==> config.mk <==
export PLATFORM = ihp-sg13g2
export DESIGN_NAME = ssd1963_win_seq
export DESIGN_NICKNAME = d
export VERILOG_FILES = /design/src/rtl/ssd1963_pkg.sv /design/src/rtl/ssd1963_pix_ser.sv /design/src/rtl/ssd1963_win_seq.sv
export SDC_FILE = /design/constraint.sdc
export NUM_CORES = 1
export LEC_CHECK = 0
export ABC_AREA = 1
export BUFFER_PORTS_ARGS = -buffer_cell sg13g2_buf_2
export CORE_MARGIN = 22
export CORE_UTILIZATION = 35
export CTS_BUF_LIST = sg13g2_buf_8
export DETAILED_ROUTE_END_ITERATION = 8
export GPL_ROUTABILITY_DRIVEN = 0
export PLACE_DENSITY = 0.57
export SLEW_MARGIN = 0
export SYNTH_ARGS = -nofsm -noshare
export SYNTH_HDL_FRONTEND = slang
export SYNTH_SLANG_ARGS = --single-unit
==> constraint.sdc <==
create_clock -name clk -period 4.7 [get_ports clk]
set_input_delay 0.705 -clock clk [delete_from_list [all_inputs] [get_ports clk]]
set_output_delay 0.705 -clock clk [all_outputs]
set_load 0.01 [all_outputs]
==> src/rtl/ssd1963_pkg.sv <==
// Shared constants, state encoding and byte-select helpers for the SSD1963 window sequencer.
// SSD1963_SEQ_RGB565_EN selects 2-byte RGB565 pixels; otherwise pixels are 3 bytes {R,G,B}.
package ssd1963_pkg;

  localparam logic [7:0] CMD_SET_COL  = 8'h2A;
  localparam logic [7:0] CMD_SET_PAGE = 8'h2B;
  localparam logic [7:0] CMD_WR_MEM   = 8'h2C;

`ifdef SSD1963_SEQ_RGB565_EN
  localparam int BYTES_PER_PIX = 2;
`else
  localparam int BYTES_PER_PIX = 3;
`endif

  localparam logic [1:0] LAST_IDX = 2'(BYTES_PER_PIX - 1);

  typedef enum logic [3:0] {
    ST_IDLE     = 4'd0,
    ST_CMD_COL  = 4'd1,
    ST_ARG_COL  = 4'd2,
    ST_CMD_PAGE = 4'd3,
    ST_ARG_PAGE = 4'd4,
    ST_CMD_WR   = 4'd5,
    ST_PIX      = 4'd6,
    ST_DONE     = 4'd7
  } state_e;

  // Byte idx of a pixel, MSB byte first.
  function automatic logic [7:0] pix_byte(input logic [23:0] d, input logic [1:0] idx);
`ifdef SSD1963_SEQ_RGB565_EN
    pix_byte = (idx == 2'd0) ? d[15:8] : d[7:0];
`else
    case (idx)
      2'd0:    pix_byte = d[23:16];
      2'd1:    pix_byte = d[15:8];
      default: pix_byte = d[7:0];
    endcase
`endif
  endfunction

  // Argument byte idx of a start/end pair: start MSB, start LSB, end MSB, end LSB.
  function automatic logic [7:0] arg_byte(input logic [15:0] s, input logic [15:0] e,
                                          input logic [1:0] idx);
    case (idx)
      2'd0:    arg_byte = s[15:8];
      2'd1:    arg_byte = s[7:0];
      2'd2:    arg_byte = e[15:8];
      default: arg_byte = e[7:0];
    endcase
  endfunction

endpackage

==> src/rtl/ssd1963_pix_ser.sv <==
// One-pixel holding register that serializes pixels into display bus bytes.
// Byte count per pixel follows SSD1963_SEQ_RGB565_EN through ssd1963_pkg.
module ssd1963_pix_ser
  import ssd1963_pkg::*;
(
  input  logic        clk,
  input  logic        rst_n,
  input  logic        clr,
  input  logic        en,
  input  logic [23:0] in_data,
  input  logic        in_valid,
  output logic        in_ready,
  output logic [7:0]  out_data,
  output logic        out_valid,
  input  logic        out_ready,
  output logic        out_last
);

  logic        full_q, full_d;
  logic [23:0] data_q, data_d;
  logic [1:0]  idx_q, idx_d;
  logic        bypass, fire, last_fire, take;

  // An empty register forwards the first byte straight from the source so PIX has no bubble.
  always_comb begin
    bypass    = en && in_valid && !full_q;
    out_valid = full_q || bypass;
    out_data  = 8'h00;
    if (full_q) begin
      out_data = pix_byte(data_q, idx_q);
    end else if (bypass) begin
      out_data = pix_byte(in_data, 2'd0);
    end
    fire      = out_valid && out_ready;
    last_fire = full_q && fire && (idx_q == LAST_IDX);
    in_ready  = en && (!full_q || last_fire);
    take      = in_valid && in_ready;
    out_last  = last_fire;
  end

  always_comb begin
    full_d = full_q;
    data_d = data_q;
    idx_d  = idx_q;
    if (clr) begin
      full_d = 1'b0;
      data_d = 24'h0;
      idx_d  = 2'd0;
    end else if (take) begin
      full_d = 1'b1;
      data_d = in_data;
      idx_d  = (!full_q && fire) ? 2'd1 : 2'd0;
    end else if (last_fire) begin
      full_d = 1'b0;
      idx_d  = 2'd0;
    end else if (full_q && fire) begin
      idx_d  = idx_q + 2'd1;
    end
  end

  always_ff @(posedge clk or negedge rst_n) begin
    if (!rst_n) begin
      full_q <= 1'b0;
      data_q <= 24'h0;
      idx_q  <= 2'd0;
    end else begin
      full_q <= full_d;
      data_q <= data_d;
      idx_q  <= idx_d;
    end
  end

endmodule

==> src/rtl/ssd1963_win_seq.sv <==
// SSD1963 window-write sequencer: column/page address setup, memory-write command, pixel stream.
// Pixel width is 24-bit by default, RGB565 when SSD1963_SEQ_RGB565_EN is defined.
//
// Handshakes: a byte moves on out_valid && out_ready, a pixel on pix_valid && pix_ready;
// out_data/out_dc hold while out_valid && !out_ready, and abort withdraws out_valid at once.
module ssd1963_win_seq
  import ssd1963_pkg::*;
(
  input  logic        clk,
  input  logic        reset_n,
  input  logic        start,
  input  logic        abort,
  input  logic [15:0] sx,
  input  logic [15:0] sy,
  input  logic [15:0] sw,
  input  logic [15:0] sh,
  input  logic [23:0] pix_data,
  input  logic        pix_valid,
  output logic        pix_ready,
  output logic [7:0]  out_data,
  output logic        out_dc,
  output logic        out_valid,
  input  logic        out_ready,
  output logic        busy,
  output logic        done,
  output logic [3:0]  dbg_state
);

  state_e      state_q, state_d;
  logic [1:0]  arg_idx_q, arg_idx_d;
  logic [15:0] sx_q, sx_d, sy_q, sy_d, ec_q, ec_d, ep_q, ep_d;
  logic [31:0] rem_q, rem_d;
  logic        done_q, done_d;

  logic        accept, xfer_ok;
  logic        ser_en, ser_in_ready, ser_valid, ser_last, ser_take;
  logic [7:0]  ser_data;
  logic        raw_valid, raw_dc;
  logic [7:0]  raw_data;

  assign accept   = start && !abort && (state_q == ST_IDLE) && !done_q;
  assign xfer_ok  = out_ready && !abort;
  assign ser_en   = (state_q == ST_PIX) && (rem_q != 32'd0) && !abort;
  assign ser_take = pix_valid && ser_in_ready;

  ssd1963_pix_ser u_ser (
    .clk       (clk),
    .rst_n     (reset_n),
    .clr       (abort),
    .en        (ser_en),
    .in_data   (pix_data),
    .in_valid  (pix_valid),
    .in_ready  (ser_in_ready),
    .out_data  (ser_data),
    .out_valid (ser_valid),
    .out_ready (xfer_ok),
    .out_last  (ser_last)
  );

  always_comb begin
    state_d   = state_q;
    arg_idx_d = arg_idx_q;
    sx_d      = sx_q;
    sy_d      = sy_q;
    ec_d      = ec_q;
    ep_d      = ep_q;
    rem_d     = rem_q;
    done_d    = 1'b0;
    raw_valid = 1'b0;
    raw_dc    = 1'b0;
    raw_data  = 8'h00;
    case (state_q)
      ST_IDLE: begin
        if (accept) begin
          sx_d      = sx;
          sy_d      = sy;
          ec_d      = sx + sw - 16'd1;
          ep_d      = sy + sh - 16'd1;
          rem_d     = {16'h0, sw} * {16'h0, sh};
          arg_idx_d = 2'd0;
          state_d   = (sw == 16'd0 || sh == 16'd0) ? ST_DONE : ST_CMD_COL;
        end
      end
      ST_CMD_COL: begin
        raw_valid = 1'b1;
        raw_data  = CMD_SET_COL;
        if (xfer_ok) state_d = ST_ARG_COL;
      end
      ST_ARG_COL: begin
        raw_valid = 1'b1;
        raw_dc    = 1'b1;
        raw_data  = arg_byte(sx_q, ec_q, arg_idx_q);
        if (xfer_ok) begin
          arg_idx_d = arg_idx_q + 2'd1;
          if (arg_idx_q == 2'd3) state_d = ST_CMD_PAGE;
        end
      end
      ST_CMD_PAGE: begin
        raw_valid = 1'b1;
        raw_data  = CMD_SET_PAGE;
        if (xfer_ok) state_d = ST_ARG_PAGE;
      end
      ST_ARG_PAGE: begin
        raw_valid = 1'b1;
        raw_dc    = 1'b1;
        raw_data  = arg_byte(sy_q, ep_q, arg_idx_q);
        if (xfer_ok) begin
          arg_idx_d = arg_idx_q + 2'd1;
          if (arg_idx_q == 2'd3) state_d = ST_CMD_WR;
        end
      end
      ST_CMD_WR: begin
        raw_valid = 1'b1;
        raw_data  = CMD_WR_MEM;
        if (xfer_ok) state_d = ST_PIX;
      end
      ST_PIX: begin
        raw_valid = ser_valid;
        raw_dc    = 1'b1;
        raw_data  = ser_data;
        if (ser_take) rem_d = rem_q - 32'd1;
        // rem_q reaches zero once the final pixel is latched; its last byte ends the window.
        if (ser_last && rem_q == 32'd0) state_d = ST_DONE;
      end
      ST_DONE: begin
        done_d  = 1'b1;
        state_d = ST_IDLE;
      end
      default: state_d = ST_IDLE;
    endcase
    if (abort) begin
      state_d   = ST_IDLE;
      arg_idx_d = 2'd0;
      rem_d     = 32'd0;
      done_d    = 1'b0;
    end
  end

  always_ff @(posedge clk or negedge reset_n) begin
    if (!reset_n) begin
      state_q   <= ST_IDLE;
      arg_idx_q <= 2'd0;
      sx_q      <= 16'h0;
      sy_q      <= 16'h0;
      ec_q      <= 16'h0;
      ep_q      <= 16'h0;
      rem_q     <= 32'd0;
      done_q    <= 1'b0;
    end else begin
      state_q   <= state_d;
      arg_idx_q <= arg_idx_d;
      sx_q      <= sx_d;
      sy_q      <= sy_d;
      ec_q      <= ec_d;
      ep_q      <= ep_d;
      rem_q     <= rem_d;
      done_q    <= done_d;
    end
  end

  assign out_valid = raw_valid && !abort;
  assign out_data  = raw_data;
  assign out_dc    = raw_dc;
  assign pix_ready = ser_in_ready;
  assign busy      = (state_q != ST_IDLE) || done_q;
  assign done      = done_q;
  assign dbg_state = state_q;

endmodule

==> results.sh <==
export IMPL_seq_area_mm2=0.00633
export IMPL_worstSetupPathType="reg -> reg"
export IMPL_min_path_cells=2
export IMPL_synth_compound_area_share_pct=13.4
export IMPL_worst_pin_slew_ps=465
export IMPL_clkLatencyLatePin_ps=310
export IMPL_ys_types=33
export IMPL_cp_top_family="buffers and inverters"
export IMPL_antenna_cells=0
export IMPL_placed_cells=3050
export IMPL_worstHoldPathType="reg -> reg"
export IMPL_cts_htree_levels=5
export IMPL_synthTopCellsByArea="dfrbpq_1 20%, nand2_1 15%, xnor2_1 12%"
export IMPL_drtPass1Iterations=4
export IMPL_tapCellCount=0
export IMPL_drv_fanout=1
export IMPL_p_per_area_mw_per_mm2=270
export IMPL_worstSetupStartpointType="flop"
export IMPL_syn_to_final_growth_pct=8.31
export IMPL_dieArea_mm2=0.120
export IMPL_antenna_found_initial=0
export IMPL_syn_nets=3018
export IMPL_hpwl_mm=59.2
export IMPL_worstPathMaxFanout=3
export IMPL_yosysWarnings=1
export IMPL_syn_cell_area_mm2=0.0321
export IMPL_r2r_end="rem_q[11]"
export IMPL_worstPathArrival_ps=5230
export IMPL_yosysMostFrequentCell="nand2_1"
export IMPL_via_per_inst=5.63
export IMPL_min_period_over_period_pct=108
export IMPL_grt_pass1_wl_mm=108
export IMPL_grtUsageTotal_pct=7.43
export IMPL_setup_violations=7
export IMPL_slowest_delay_ps=190
export IMPL_synth_xor_area_share_pct=21.1
export IMPL_clock_skew_ps=8.94
export IMPL_top_layer_used="Metal5"
export IMPL_hold_violations=0
export IMPL_hold_start="u_ser.data_q[9]"
export IMPL_pre_cts_ws_ps=178
export IMPL_rows=79
export IMPL_relSlewSlack_pct=81.4
export IMPL_muxShareOfSynthArea_pct=1.19
export IMPL_die_width_um=347
export IMPL_route_final_wire_length_mm=71.6
export IMPL_portBuffers=109
export IMPL_p_leak_nw=3570
export IMPL_max_freq_mhz=198
export IMPL_grt_pass1_vias=17821
export IMPL_yosysTopAreaCellShare_pct=19.7
export IMPL_yosysSeqAreaShare_pct=19.7
export IMPL_tritoncts="done"
export IMPL_drive_above_1_share_pct=7.46
export IMPL_power_total_mw=9.38
export IMPL_root_buffer="buf_8"
export IMPL_hold_buffers=0
export IMPL_required_ps=4870
export IMPL_reg2reg_slack_ps=-360
export IMPL_ys_seq_elements=129
export IMPL_finalSetupTns_ps=-467
export IMPL_slew_viol_final=0
export IMPL_final_area_mm2=0.0347
export IMPL_syn_inst=2924
export IMPL_route_metal3_wl_mm=35.7
export IMPL_multiInputGateArea_mm2=0.0225
export IMPL_vias=17966
export IMPL_period_needed_ps=5060
export IMPL_synth_simple_area_share_pct=34.5
export IMPL_crit_slowest_cell="dfrbpq_2"
export IMPL_whs_ps=290
export IMPL_ant_nets=0
export IMPL_die_y_um=347
export IMPL_hold_path_end="u_ser.data_q[9]"
export IMPL_dr_wl_metal4_mm=1.80
export IMPL_io_pins=111
export IMPL_remaining_drc_errors=0
export IMPL_final_nets=3287
export IMPL_ff2ff_path_depth=70
export IMPL_status="complete, but fails checks"
export IMPL_clockBufferDepth=3
export IMPL_worst_slack_ps=-362
export IMPL_syn_area_per_cell_um2=11.0
export IMPL_yosysTopAreaCell="dfrbpq_1"
export IMPL_grt_ovfl_total=0
export IMPL_violations="max-fanout violations, negative setup slack"
export IMPL_synth_comb_area_leader="simple AND/OR/NAND/NOR gates"
export IMPL_vdd_ir_drop_max_mv=12.9
export IMPL_crit_top_cell="buf_1"
export IMPL_cp_end_kind="flop"
export IMPL_finish_utilization_pct=38.5
export IMPL_core_area_mm2=0.0903
export IMPL_fillCellCount=6131
export IMPL_drt_initial_drc_count=679
export IMPL_wl_per_cell_um=22.4
export IMPL_clkTransAtPathRegs_ps=20
export IMPL_metal2Wirelength_mm=34.1
export IMPL_ys_top_cells_by_count="650 x nand2_1, 329 x inv_1, 270 x nor2_1, 260 x xnor2_1, 207 x xor2_1"
export IMPL_placed_cell_area_mm2=0.0329
export IMPL_cts_sinks=129
export IMPL_r2r_start="rem_q[2]"
export IMPL_drv_cap=0
export IMPL_cts_buffers=49
export IMPL_initial_core_util_pct=35.5
export IMPL_postSynth_topFlopCell="dfrbpq_1"
export IMPL_grt_start_max_net_pins=17
export IMPL_layoutNonFillerInstCount=3192
export IMPL_rsz0062_at_grt="true"
export IMPL_path_buf_inv=56
## per-layer routing
layer | GRT usage, % | vias up
Metal3 | 13.9 | 270
Metal5 | 0 | -
Metal1 | - | 9779
Metal4 | 0 | 6
Metal2 | 16.0 | 7911
## logic make-up (layout without fill, tap and decap cells)
logic type / after synthesis / after routing
mux: 21 / 21
buf+inv: 479 / 747
compound gates: 444 / 444
other cells: 1 / 1
flops: 129 / 129
xor+xnor: 467 / 467
simple gates: 1383 / 1383
## flip-flops by register name (all words and copies together) (netlist names)
name          cells
rem_q            32
u_ser.idx_q       2
u_ser.data_q     24
ep_q             16
arg_idx_q         2
sy_q             16
dbg_state         3
u_ser.full_q      1
sx_q             16
done              1
ec_q             16
## worst max path at each step
stage / start / to / slack, ps / cells past startpoint
after floorplan: rem_q[0] / out_data[3] / 670 / 56
after global placement: rem_q[0] / out_data[3] / 160 / 55
after detailed placement: rem_q[0] / out_data[2] / 180 / 55
after CTS: rem_q[0] / out_data[3] / 10 / 55
after global routing: rem_q[1] / rem_q[11] / -640 / 70
final: rem_q[2] / rem_q[11] / -360 / 70
## power breakdown
part	internal (mW)	total [mW]	switching (mW)
clock	0.762	1.15	0.380
combinational	2.68	5.97	3.29
sequential	2.08	2.26	0.180
## cell type report
type | instances | area share [%]
clock buffers | 49 | 3.33
flip-flops and latches | 129 | 18.2
repair buffers | 348 | 7.95
multi-input cells | 2315 | 64.8
clock inverters | 1 | 0.0157
tie cells | 1 | 0.0209
inverters | 349 | 5.64
## cells in the final DEF, fill, tap and decap left out, types with 6 or more instances in the layout
cell / n
nand3b_1: 9
and2_1: 40
nand4_1: 6
buf_8: 50
inv_1: 330
mux2_1: 21
a21oi_1: 196
or2_1: 10
nand3_1: 161
buf_2: 121
inv_2: 18
a22oi_1: 62
nor3_1: 9
dfrbpq_1: 126
nor2b_1: 80
o21ai_1: 143
buf_1: 226
nor2_1: 269
xor2_1: 207
nand2b_1: 93
nor4_1: 9
xnor2_1: 260
nand2_1: 650
nand2_2: 14
nor2_2: 25
a21o_1: 40
## worst min-delay path: cells and delay by family, from the launching register on
family	cells	cell delay (ps)
flip-flops	1	170
AO/OA/AOI/OAI	1	40
AND/OR/NAND/NOR	1	40
## repair_timing
action                                  in CTS  in global routing
endpoints found under the setup margin       8                 10
gates resized for setup                      3                  5
pin swaps                                    6                 22
setup buffers                                7                 85
Note: power is estimated with default switching activity, not from simulation.
